[src/rtl/seq_det_pkg.sv]
// Shared defaults and configuration checks for the parametrised serial pattern detector.
package seq_det_pkg;

    localparam int unsigned DEF_PAT_W   = 7;
    localparam logic [DEF_PAT_W-1:0] DEF_PATTERN = 7'b1111001;
    localparam int unsigned DEF_COUNT_W = 8;

    localparam int unsigned MIN_PAT_W = 2;
    localparam int unsigned MAX_PAT_W = 32;

    // True when the pattern length is legal and the pattern value is exactly that wide.
    function automatic bit pat_cfg_ok(input int unsigned pat_w, input int unsigned pattern_bits);
        return (pat_w >= MIN_PAT_W) && (pat_w <= MAX_PAT_W) && (pattern_bits == pat_w);
    endfunction

endpackage

[src/rtl/seq_det_hist.sv]
// History shift register and saturating fill counter for the serial pattern detector.
// hist holds the last PAT_W-1 accepted bits, newest in bit 0; full is high once
// PAT_W-1 bits have been accepted since reset or the last flush.
module seq_det_hist
    import seq_det_pkg::*;
#(
    parameter int unsigned PAT_W = DEF_PAT_W
) (
    input  logic             clk,
    input  logic             rst,
    input  logic             shift,
    input  logic             flush,
    input  logic             x,
    output logic [PAT_W-2:0] hist,
    output logic             full
);

    localparam int unsigned HIST_W = PAT_W - 1;
    localparam int unsigned FILL_W = $clog2(PAT_W);
    localparam logic [FILL_W-1:0] FILL_MAX = FILL_W'(PAT_W - 1);

    logic [HIST_W-1:0] hist_q;
    logic [HIST_W-1:0] hist_d;
    logic [FILL_W-1:0] fill_q;
    logic [FILL_W-1:0] fill_d;

    // State register: history bits and fill level.
    always_ff @(posedge clk or negedge rst) begin
        if (!rst) begin
            hist_q <= '0;
            fill_q <= '0;
        end else begin
            hist_q <= hist_d;
            fill_q <= fill_d;
        end
    end

    // Next state: flush wins over shift; shifting drops the oldest bit off the top.
    always_comb begin
        hist_d = hist_q;
        fill_d = fill_q;
        if (flush) begin
            hist_d = '0;
            fill_d = '0;
        end else if (shift) begin
            hist_d = HIST_W'({hist_q, x});
            if (fill_q != FILL_MAX) begin
                fill_d = fill_q + FILL_W'(1);
            end
        end
    end

    assign hist = hist_q;
    assign full = (fill_q == FILL_MAX);

endmodule

[src/rtl/seq_detector_param.sv]
// Parametrised Mealy serial-pattern detector with selectable overlapping matching,
// an input qualifier and an optional saturating match counter.
// Build option: define SEQ_DET_COUNT_EN to build the match_cnt register and cnt_clr
// logic; without it match_cnt is tied to zero and cnt_clr is ignored.
module seq_detector_param
    import seq_det_pkg::*;
#(
    parameter int unsigned PAT_W   = DEF_PAT_W,
    parameter              PATTERN = DEF_PATTERN,
    parameter int unsigned COUNT_W = DEF_COUNT_W
) (
    input  logic               clk,
    input  logic               rst,
    input  logic               x,
    input  logic               en,
    input  logic               overlap,
    input  logic               cnt_clr,
    output logic               z,
    output logic [COUNT_W-1:0] match_cnt
);

    localparam logic [PAT_W-1:0] PAT = PAT_W'(PATTERN);

    // Reject a pattern whose width disagrees with PAT_W or an out-of-range length.
    if (!pat_cfg_ok(PAT_W, $bits(PATTERN))) begin : g_cfg_err
        $error("seq_detector_param: PAT_W=%0d illegal or PATTERN width %0d mismatched",
               PAT_W, $bits(PATTERN));
    end

    logic [PAT_W-2:0] hist;
    logic             full;
    logic [PAT_W-1:0] cand;
    logic             flush;

    seq_det_hist #(
        .PAT_W (PAT_W)
    ) u_hist (
        .clk   (clk),
        .rst   (rst),
        .shift (en),
        .flush (flush),
        .x     (x),
        .hist  (hist),
        .full  (full)
    );

    // Mealy match: the history plus the bit arriving now must equal the pattern.
    assign cand  = {hist, x};
    assign z     = en & full & (cand == PAT);
    // Non-overlapping mode restarts collection from scratch after a match.
    assign flush = z & ~overlap;

`ifdef SEQ_DET_COUNT_EN
    localparam logic [COUNT_W-1:0] CNT_MAX = '1;

    logic [COUNT_W-1:0] cnt_q;
    logic [COUNT_W-1:0] cnt_d;

    // Match counter register.
    always_ff @(posedge clk or negedge rst) begin
        if (!rst) begin
            cnt_q <= '0;
        end else begin
            cnt_q <= cnt_d;
        end
    end

    // Clear first, then count, so a clear coinciding with a match leaves one.
    always_comb begin
        cnt_d = cnt_q;
        if (cnt_clr) begin
            cnt_d = '0;
        end
        if (z && (cnt_d != CNT_MAX)) begin
            cnt_d = cnt_d + COUNT_W'(1);
        end
    end

    assign match_cnt = cnt_q;
`else
    logic unused_cnt_clr;

    assign unused_cnt_clr = cnt_clr;
    assign match_cnt      = '0;
`endif

endmodule

[config.mk]
export PLATFORM = ihp-sg13g2
export DESIGN_NAME = seq_detector_param
export DESIGN_NICKNAME = d
export VERILOG_FILES = /design/src/rtl/seq_det_pkg.sv /design/src/rtl/seq_det_hist.sv /design/src/rtl/seq_detector_param.sv
export SDC_FILE = /design/constraint.sdc
export NUM_CORES = 1
export LEC_CHECK = 0
export BUFFER_PORTS_ARGS = -buffer_cell sg13g2_buf_2
export CORE_AREA = 25 25 88 91
export DETAILED_ROUTE_END_ITERATION = 8
export DIE_AREA = 0 0 113 116
export PLACE_DENSITY = 0.5
export SYNTH_ARGS = -nofsm -noshare
export SYNTH_HDL_FRONTEND = slang
export SYNTH_HIERARCHICAL = 1
export SYNTH_SLANG_ARGS = --single-unit
[constraint.sdc]
create_clock -name clk -period 1.85 [get_ports clk]
set_input_delay 0.185 -clock clk [delete_from_list [all_inputs] [get_ports clk]]
set_output_delay 0.185 -clock clk [all_outputs]
set_load 0.03 [all_outputs]
Word-level counts from Yosys, hierarchy flattened
Index checks and enable logic that the tools add are counted. W data, S select, Z words.

Bits in registers: 9. Input bits: 6. Output and inout port bits: 9. Logic and storage cells: 18.

Add/subtract/negate cells: 1. Equality and inequality tests: 3. Muxes and demuxes: 5. Bitwise gates (word level): 4. Reductions and logical operators: 3.

Operators with widths (count): $mux W6 (2); $mux W3 (3); $eq A7 B7 Y1 const B (1); $reduce_bool A2 Y1 (2); $add A3 B1 Y3 const B (1); $and A1 B1 Y1 (3); $eq A3 B3 Y1 const B (1); $ne A3 B3 Y1 const B (1); $reduce_and A2 Y1 (1); $not A1 Y1 (1).

Logic depth before layout (Yosys ltp)
Gate-level depths: netlist of the first run.

Depth in word-level cells: 6. Depth in mapped cells: 5. Depth with buffers taken out: 5.

Modules after synthesis
Netlist of the first run, hierarchy kept.

Modules (own cells, without submodules): seq_det_hist (times used 1, cells an instance 39, area an instance 722.1 µm², sequential area each 440.9 µm²); seq_detector_param (times used 1, cells an instance 15, area an instance 123.4 µm², sequential area each 0.0 µm²).

Least setup slack after synthesis of the first run
Ideal clock, no wire load.

Path type: register to register. Start point: register u_hist.fill_q[1]. End point: register u_hist.fill_q[1]. Setup time: 140 ps. Arrival time: 983 ps. Required time: 1710 ps. Path slack: 727 ps. Cell stages (with the launch flop): 6. Buffers on the path: 0. Clock period less this slack: 1123 ps. Path through: dfrbpq_1 nand2_1 nor2_1 nand4_1 nor4_1 nor2_1.

Longest elaborated chain between the ends: 6. Elaborated cells on any way between the ends: 12. Classes of those cells: add/sub: 1; eq/ne: 2; mux: 3; bitwise: 3; reduce/logical: 3.

RTL lines: from (decl) (RTL line seq_det_hist.sv:24) `logic [FILL_W-1:0] fill_q;`; from (signal assigned) (RTL line seq_det_hist.sv:34) `fill_q <= fill_d;`; $eq A3 B3 Y1 * (RTL line seq_det_hist.sv:54) `assign full = (fill_q == FILL_MAX);`; named net full (RTL line seq_detector_param.sv:31) `logic full;`; $and A1 B1 Y1 * (2 in series) (RTL line seq_detector_param.sv:49) `assign z = en & full & (cand == PAT);`; $and A1 B1 Y1 * (RTL line seq_detector_param.sv:51) `assign flush = z & ~overlap;`; named net flush (RTL line seq_detector_param.sv:33) `logic flush;`; $reduce_bool A2 Y1 (no source line); $reduce_and A2 Y1 (no source line).

Mark *: on every way through the listed nets, which the timed path passes. The rest lies on a longest branch. The select of a mux whose other input is x is not followed. A chain may end at the register's enable or synchronous reset.

Final worst setup path of the first run
Start point: register u_hist.fill_q[1]. End point: register u_hist.fill_q[2].

The elaborated chain is that of the path after synthesis.

==> flow_metrics.tcl, run 1 <==
set metrics [dict create \
    power.combinational.fraction_pct 14.8 \
    port_buffers 5 \
    switching_part_of_the_total_power_pct 21.8 \
    tritoncts_clock_tree "done" \
    core_sq_um 4010 \
    setup_tns_ns 0 \
    period_share_pct 72.7 \
    chipHeight_microns 116 \
    count_of_filler_cells_inserted_in_the_layout 286 \
    h-tree-depth 1 \
    drtIter0Drc 6 \
    clock_sink_count 9 \
    ys_types 14 \
    final.min_clock_period_ns 1.34 \
    largest_net_degree_at_the_start_of_global_routing 9 \
    setup-violations-final 0 \
    synth.top_cells.by_area "dfrbpq_1 52%, nand2b_1 8.6%, nand2_1 7.7%" \
    yosysTopAreaCell "dfrbpq_1" \
    seq_power_share_pct 69.1 \
    post-cts-setup-buffers 0 \
    die_w_microns 113 \
    wl_metal3_microns 586 \
    cts_stage_hold_buffer_count 0 \
    count_of_final_max_slew_check_failures 0 \
    drcViolationCount 0 \
    crit_fanout 5 \
    num_io_pins 15 \
    max-vdd-ir-drop_mv 1.44 \
    max-slew-margin-rel_pct 82.3 \
    totalWireLength_microns 1480 \
    worst_skew_pair.late_latency_ns 0.16 \
    static_leakage_power_nw 195 \
    cts_buffers 3 \
    max_clock_freq_ghz 0.744 \
    top_signal_layer_used "Metal3" \
    cts-root-buf "buf_2" \
    num-nets-final 72 \
    ant_nets 0 \
    end_kind "flop" \
    floorplan.die_area_sq_um 13100 \
    clock_power_share_pct 16.1 \
    hold_viol_final 0 \
    syn-cell-area_sq_um 846 \
    area_taken_by_multi_input_logic_gates_sq_um 316 \
    floorplan.initialDensity_pct 21.1 \
    ys_warn_count 4 \
    arrival_time_reported_for_the_critical_path_endpoint_ns 1.40 \
    post-synth-top-area-fraction_pct 52.1 \
    setup_ws_pre_cts_ns 0.509 \
    switching_power_mw 0.111 \
    vias_per_cell 5.02 \
    firstDrtPassIters 4 \
    grt_antenna_before_repair 0 \
    first_global_vias 333 \
    drt-metal2-wl_microns 893 \
    flow.area_growth_from_synthesis_pct 9.01 \
    setup.reg_to_reg.worst_slack_ns 0.51 \
    cp.required_ns 1.91 \
    postSynthCellCount 54 \
    result_of_the_run "completed" \
    grt_pass1_wl_microns 2100 \
    timing_worst_slew_pin_value_ns 0.443 \
    drv_fanout 0 \
    max-cap-violations 0 \
    crit_path_start_kind "flop" \
    pwr_density_cell_nw_per_um2 552 \
    hold_path_class "in2async" \
    drive_above_1_share_pct 12.3 \
    postLayoutSetupSlackWorst_ns 0.505 \
    tapCellCount 0 \
    clock_path_buffers 2 \
    placement_row_count 17 \
    cts_repair_resize_count 0 \
    detailroute.via_count 326 \
    routed_wire_length_per_instance_microns 22.8 \
    global_route.usage.total_pct 1.59 \
    fin_worst_skew_ns 0.00164 \
    clkTransAtPathRegs_ns 0.06 \
    ys_ff_latch 9 \
    critical_path_class "reg2reg" \
    grt_setup_unrepaired "false" \
    seqCellArea_sq_um 441 \
    yosysSeqAreaShare_pct 52.1 \
    final_cell_mix "9 x nand2_1, 9 x dfrbpq_1, 8 x nand2b_1, 8 x tielo, 8 x buf_2" \
    congestion_overflow_gr 0 \
    place.gp.congestion 0.459 \
    postSynthAreaPerCell_sq_um 15.7 \
    internal_power_mw 0.398 \
    place.detailed.hpwl_microns 1170 \
    antenna_cells 0 \
    route.metal4.wl_microns 0 \
]
## cell usage after synthesis, drive strengths merged
cell,number
nand2b,8
nand2,9
nor4,2
tielo,1
nand4,1
buf,9
nand3b,1
nor2,3
dfrbpq,9
xor2,2
or2,1
a21oi,7
nand3,1
## path summary, 6_finish.rpt
path                                               from                      endpoint  cells past startpoint
min in group clk                                      x    u_hist/hist[0]$_DFFE_PN0P_                      3
hold / removal                                      rst    u_hist/hist[0]$_DFFE_PN0P_                      1
max in group asynchronous                           rst  u_hist/fill_q[0]$_DFFE_PN0P_                      2
hold reg to reg              u_hist/hist[2]$_DFFE_PN0P_    u_hist/hist[3]$_DFFE_PN0P_                      2
setup / recovery           u_hist/fill_q[1]$_DFFE_PN0P_  u_hist/fill_q[2]$_DFFE_PN0P_                      6
setup reg to reg           u_hist/fill_q[1]$_DFFE_PN0P_  u_hist/fill_q[2]$_DFFE_PN0P_                      6
## metal layers
metal	global-route usage, %	vias to the layer above
Metal3	2.52	0
Metal1	-	189
Metal2	3.97	137
Metal4	0	0
Metal5	0	-
## final cells by class
class / instances / area share (%)
multi-input combinational: 35 / 34.3
clock buffer: 3 / 2.95
sequential: 9 / 47.8
timing repair buffer: 9 / 8.07
tie: 8 / 6.30
clock inverter: 1 / 0.591
## power by group through the flow
stage / Clock, mW / Combinational, mW / Sequential (mW)
6_report: 0.0818 / 0.0755 / 0.352
5_1_grt: 0.0915 / 0.0829 / 0.356
4_1_cts: 0.0825 / 0.0755 / 0.352
3_5_place_dp: 0 / 0.0751 / 0.357
3_3_place_gp: 0 / 0.0741 / 0.355
2_1_floorplan: 0 / 0.0664 / 0.350
## logic make-up after synthesis
kind of cell | Yosys count | synth area share, %
DFF | 9 | 52.1
AOI/OAI and AO/OA | 7 | 7.51
and+or+nand+nor | 26 | 26.4
buffers and inverters | 9 | 9.66
xor gates and xnor gates | 2 | 3.43
other | 1 | 0.858
## registers in the layout (all words and copies together) (netlist names)
name	cells
u_hist/hist	6
u_hist/fill_q	3
## metrics by stage
stage	std cells	utilization (%)	hold slack, ns	area, sq um	power [mW]
finish	65	23.0	0.177	922	0.509
global route	65	23.0	0.167	922	0.531
global placement	61	22.2	0.296	889	0.429
detailed placement	61	22.2	0.298	889	0.432
floorplan	61	-	0.281	896	0.416
CTS	65	23.0	0.175	922	0.510
## critical path, stage by stage, from the launching register on
cell and delay [ns]:
dfrbpq_1 0.22, nand2_1 0.08, nor2_1 0.08, nand4_1 0.17, nor4_1 0.42, buf_1 0.21, nor2_1 0.06
(Power assumes the default switching activity.)
==> run 2: changes to the inputs <==
clock period = 1.3 ns   (was 1.85 ns; I/O delays follow)
==> flow_metrics.tcl, run 2 (synthesis gave the netlist of run 1 again) <==
set metrics [dict create \
    clkTransAtPathRegs_ns 0.06 \
    grt_antenna_before_repair 0 \
    max-slew-margin-rel_pct 90.5 \
    grt_pass1_wl_microns 2210 \
    internal_power_mw 0.566 \
    final_cell_mix "9 x nand2_1, 9 x dfrbpq_1, 8 x nand2b_1, 8 x tielo, 8 x buf_2" \
    switching_power_mw 0.153 \
    slowest_stage "dfrbpq_1" \
    switching_part_of_the_total_power_pct 21.3 \
    congestion_overflow_gr 0 \
    routed_wire_length_per_instance_microns 22.3 \
    placement_row_count 17 \
    worst_skew_pair.late_latency_ns 0.16 \
    clock_sink_count 9 \
    antenna_cells 0 \
    static_leakage_power_nw 192 \
    clock_power_share_pct 15.5 \
    final.min_clock_period_ns 1.16 \
    critical_path_buf_inv_count 1 \
    detailroute.via_count 335 \
    setup-violations-final 0 \
    die_w_microns 113 \
    crit_path_start_kind "flop" \
    cts-root-buf "buf_2" \
    vias_per_cell 5.08 \
    power.combinational.fraction_pct 15.1 \
    ant_nets 0 \
    h-tree-depth 1 \
    critical_path.cell_chain "nand2_1 > nor2_1 > nand4_1 > nor4_1 > buf_2" \
    cp.required_ns 1.17 \
    fin_worst_skew_ns 0.00375 \
    arrival_time_reported_for_the_critical_path_endpoint_ns 1.03 \
    crit_fanout 3 \
    post-route-cell-area_sq_um 929 \
    largest_net_degree_at_the_start_of_global_routing 9 \
    flow.area_growth_from_synthesis_pct 9.87 \
    drive_above_1_share_pct 12.1 \
    port_buffers 5 \
    firstDrtPassIters 4 \
    count_of_final_max_slew_check_failures 0 \
    post-cts-setup-buffers 0 \
    drv_fanout 0 \
    core_sq_um 4010 \
    floorplan.die_area_sq_um 13100 \
    grt_setup_unrepaired "false" \
    max_clock_freq_ghz 0.863 \
    pwr_density_cell_nw_per_um2 775 \
    drt-metal2-wl_microns 846 \
    first_global_vias 356 \
    result_of_the_run "completed" \
    critical-path-top-delay-family "simple AND/OR/NAND/NOR gates" \
    cts_stage_hold_buffer_count 0 \
    max-vdd-ir-drop_mv 2.05 \
    cts_buffers 3 \
    clock_path_buffers 2 \
    ff2ff_path_depth 6 \
    hold_path_class "in2async" \
    place.detailed.hpwl_microns 1170 \
    place.gp.congestion 0.459 \
    tritoncts_clock_tree "done" \
    period_share_pct 89.1 \
    max-cap-violations 0 \
    critical_path.max_stage_delay_ns 0.21 \
    totalWireLength_microns 1470 \
    hold_viol_final 0 \
    drtIter0Drc 12 \
    wl_metal3_microns 598 \
    worstSetupPathDepth 5 \
    drcViolationCount 0 \
    tapCellCount 0 \
    cts_repair_resize_count 0 \
    num-nets-final 73 \
    placed_area_sq_um 896 \
    global_route.usage.total_pct 1.68 \
    chipHeight_microns 116 \
    route.metal4.wl_microns 26 \
    num_io_pins 15 \
    setup_tns_ns 0 \
    timing_worst_slew_pin_value_ns 0.239 \
    end_kind "output pin" \
    floorplan.initialDensity_pct 21.1 \
    critical_path_class "reg2out" \
    hold_slack_ns 0.130 \
    seq_power_share_pct 69.4 \
    largest_register_ffs 6 \
]
[run 2: changes by cell type in the layout (fill, tap and decap cells not counted)]
| cell | delta |
|---|---|
| buf_1 | +1 |
[run 2: area by class of cell]
class | instances | area (sq um)
Sequential cell | 9 | 441
Clock buffer | 3 | 27.2
Multi-Input combinational cell | 35 | 316
Tie cell | 8 | 58.1
Fill cell | 297 | 3080
Timing Repair Buffer | 10 | 81.6
Clock inverter | 1 | 5.44
[run 2: through the flow]
stage	worst slack (ns)	std cells	total power, mW	utilization [%]
detailed placement	0.210	62	0.613	22.4
finish	0.141	66	0.720	23.2
CTS	0.132	66	0.725	23.2
global route	0.0224	66	0.757	23.2
global placement	0.229	62	0.611	22.4
floorplan	0.177	61	0.592	-
[run 2: worst paths after layout]
check	start	end	slack, ns
max	u_hist/fill_q[1]$_DFFE_PN0P_	z	0.14
min	rst	u_hist/hist[0]$_DFFE_PN0P_	0.13
max reg2reg	u_hist/fill_q[1]$_DFFE_PN0P_	u_hist/fill_q[1]$_DFFE_PN0P_	0.22
min reg2reg	u_hist/hist[2]$_DFFE_PN0P_	u_hist/hist[3]$_DFFE_PN0P_	0.31
max in group asynchronous	rst	u_hist/fill_q[2]$_DFFE_PN0P_	0.87
min in group clk	x	u_hist/hist[0]$_DFFE_PN0P_	0.15
[run 2: power groups by stage]
stage | combinational [mW] | clock, mW | sequential, mW
after floorplan | 0.0945 | 0 | 0.497
after global placement | 0.105 | 0 | 0.506
after detailed placement | 0.107 | 0 | 0.506
after CTS | 0.110 | 0.116 | 0.500
after global routing | 0.124 | 0.126 | 0.507
final | 0.109 | 0.112 | 0.499
[run 2: metal layers]
layer   part of all wire [%]  global-route usage [%]  vias to the layer above
Metal1                     -                       -                      191
Metal4                   1.8                       0                        0
Metal3                    41                    2.83                        2
Metal5                     0                       0                        -
Metal2                    58                    3.97                      142
==> run 3: changes to the inputs <==
PLACE_DENSITY = 0.51   (was 0.5)
SYNTH_HIERARCHICAL = not set   (was 1)
==> flow_metrics.tcl, run 3 <==
set metrics [dict create \
    cts_repair_resize_count 0 \
    cts_stage_hold_buffer_count 0 \
    placement_row_count 17 \
    tritoncts_clock_tree "done" \
    fin_worst_skew_ns 0.00142 \
    hold_path_class "in2reg" \
    route.metal4.wl_microns 0 \
    congestion_overflow_gr 0 \
    max_clock_freq_ghz 0.951 \
    hold_viol_final 0 \
    grt_setup_unrepaired "false" \
    detailroute.via_count 355 \
    place.gp.congestion 0.498 \
    max-cap-violations 0 \
    ys_types 19 \
    period_share_pct 80.9 \
    synth_compound_gate_area_share_pct 10.5 \
    largest_net_degree_at_the_start_of_global_routing 8 \
    place.detailed.hpwl_microns 1200 \
    syn-cell-area_sq_um 864 \
    num_io_pins 15 \
    grt_pass1_wl_microns 2150 \
    main_combinational_cell_family_by_area_after_synthesis "simple AND/OR/NAND/NOR gates" \
    cts_buffers 3 \
    max-vdd-ir-drop_mv 1.92 \
    antenna_cells 0 \
    port_buffers 5 \
    critical_path.cell_chain "nor2b_2 > nand4_1 > nor2_1 > buf_2" \
    first_global_vias 358 \
    drv_fanout 0 \
    final.min_clock_period_ns 1.05 \
    worst_skew_pair.late_latency_ns 0.16 \
    floorplan.initialDensity_pct 21.5 \
    crit_path_start_kind "flop" \
    cp.required_ns 1.17 \
    drt-metal2-wl_microns 724 \
    die_w_microns 113 \
    timing_worst_slew_pin_value_ns 0.186 \
    yosysTopAreaCell "dfrbpq_1" \
    cts-root-buf "buf_2" \
    final_cell_mix "11 x nand2_1, 9 x dfrbpq_1, 8 x o21ai_1, 8 x tielo, 8 x buf_2" \
    synth-simple-area-share_pct 24.4 \
    top_signal_layer_used "Metal3" \
    drtIter0Drc 14 \
    setup-violations-final 0 \
    count_of_final_max_slew_check_failures 0 \
    synth.cells.most_frequent "11 x nand2_1, 9 x dfrbpq_1, 8 x buf_1, 8 x o21ai_1" \
    floorplan.die_area_sq_um 13100 \
    arrival_time_reported_for_the_critical_path_endpoint_ns 0.92 \
    wl_metal3_microns 746 \
    yosysMostFrequentCell "nand2_1" \
    max-slew-margin-rel_pct 92.6 \
    drive_above_1_share_pct 16.7 \
    flow.area_growth_from_synthesis_pct 8.82 \
    final_common_cell "nand2_1" \
    clock_path_buffers 2 \
    largest_register_ffs 6 \
    placed_area_sq_um 907 \
    firstDrtPassIters 3 \
    yosysSeqAreaShare_pct 51.1 \
    ys_ff_latch 9 \
    tapCellCount 0 \
    totalWireLength_microns 1470 \
    static_leakage_power_nw 194 \
    routed_wire_length_per_instance_microns 22.3 \
    muxShareOfSynthArea_pct 4.20 \
    result_of_the_run "completed" \
    synth_flop_cell "dfrbpq_1" \
    ys_warn_count 1 \
    clock_sink_count 9 \
    slowest_stage "dfrbpq_1" \
    post-route-cell-area_sq_um 940 \
    post-cts-setup-buffers 0 \
    crit_fanout 3 \
    critical_path.max_stage_delay_ns 0.21 \
    pwr_density_cell_nw_per_um2 778 \
    drcViolationCount 0 \
    setup_tns_ns 0 \
    postSynthCellCount 57 \
    post-synth-top-area-fraction_pct 51.1 \
    post-layout-total-power_mw 0.731 \
    ant_nets 0 \
    chipHeight_microns 116 \
    vias_per_cell 5.38 \
    synth_xor_xnor_area_share_pct 0 \
    num-nets-final 73 \
    h-tree-depth 1 \
    clkTransAtPathRegs_ns 0.06 \
    postSynthAreaPerCell_sq_um 15.2 \
    synth.top_cells.by_area "dfrbpq_1 51%, nand2_1 9.2%, o21ai_1 8.4%" \
    grt_antenna_before_repair 0 \
    core_sq_um 4010 \
    global_route.usage.total_pct 1.64 \
    end_kind "output pin" \
    critical_path_class "reg2out" \
]
## run 3: changes by cell type after synthesis, sizes merged
cell,change
and2,+1
inv,+2
or2,-1
xor2,-2
nor2b,+3
nand2b,-7
nor2,-1
o21ai,+8
nor4,-2
mux2,+2
a21oi,-5
nand2,+2
nand3,+1
nor3,+2
## run 3: cell type report
cell class / count / area, sq um
Timing Repair Buffer: 7 / 59.9
Tie cell: 8 / 58.1
Clock inverter: 1 / 5.44
Multi-Input combinational cell: 36 / 337
Inverter: 2 / 10.9
Clock buffer: 3 / 27.2
Sequential cell: 9 / 441
Fill cell: 286 / 3070
## run 3: metrics by stage
step                      worst slack [ns]  hold WS [ns]  util [%]  cells
after floorplan                      0.443         0.227         -     64
after global placement               0.408         0.276      22.6     62
after detailed placement             0.422         0.277      22.6     62
after CTS                            0.232         0.130      23.4     66
after global routing                 0.166         0.122      23.4     66
final                                0.248         0.133      23.4     66
## run 3: logic make-up (layout without fill, tap and decap cells)
logic type / after synthesis / in the layout
muxes: 2 / 2
AOI/OAI and AO/OA: 10 / 10
and+or+nand+nor: 24 / 24
other: 1 / 8
buffers and inverters: 11 / 13
DFF: 9 / 9
## run 3: worst max-delay path: cells and delay by family, from the launching register on
kind | cells | cell delay [ns]
AND/OR/NAND/NOR | 3 | 0.42
flip-flops | 1 | 0.21
buffers and inverters | 1 | 0.13
## run 3: path summary, 6_finish.rpt
check	slack [ns]	endpoint	from	cells after the start
hold reg to reg	0.29	u_hist.hist[5]$_DFFE_PN0P_	u_hist.hist[5]$_DFFE_PN0P_	2
hold / removal	0.13	u_hist.fill_q[0]$_DFFE_PN0P_	en	2
max in group asynchronous	0.92	u_hist.hist[4]$_DFFE_PN0P_	rst	2
setup / recovery	0.25	z	u_hist.hist[3]$_DFFE_PN0P_	4
min in group asynchronous	0.17	u_hist.fill_q[2]$_DFFE_PN0P_	rst	1
setup reg to reg	0.42	u_hist.hist[4]$_DFFE_PN0P_	u_hist.hist[3]$_DFFE_PN0P_	4
## run 3: power breakdown
part,switching [mW],internal (mW)
sequential,0.0338,0.455
clock,0.0639,0.0482
combinational,0.0760,0.0547
## run 3: layer usage
layer / vias up / track usage, %
Metal5: - / 0
Metal4: 0 / 0
Metal3: 0 / 2.91
Metal2: 157 / 3.69
Metal1: 198 / -
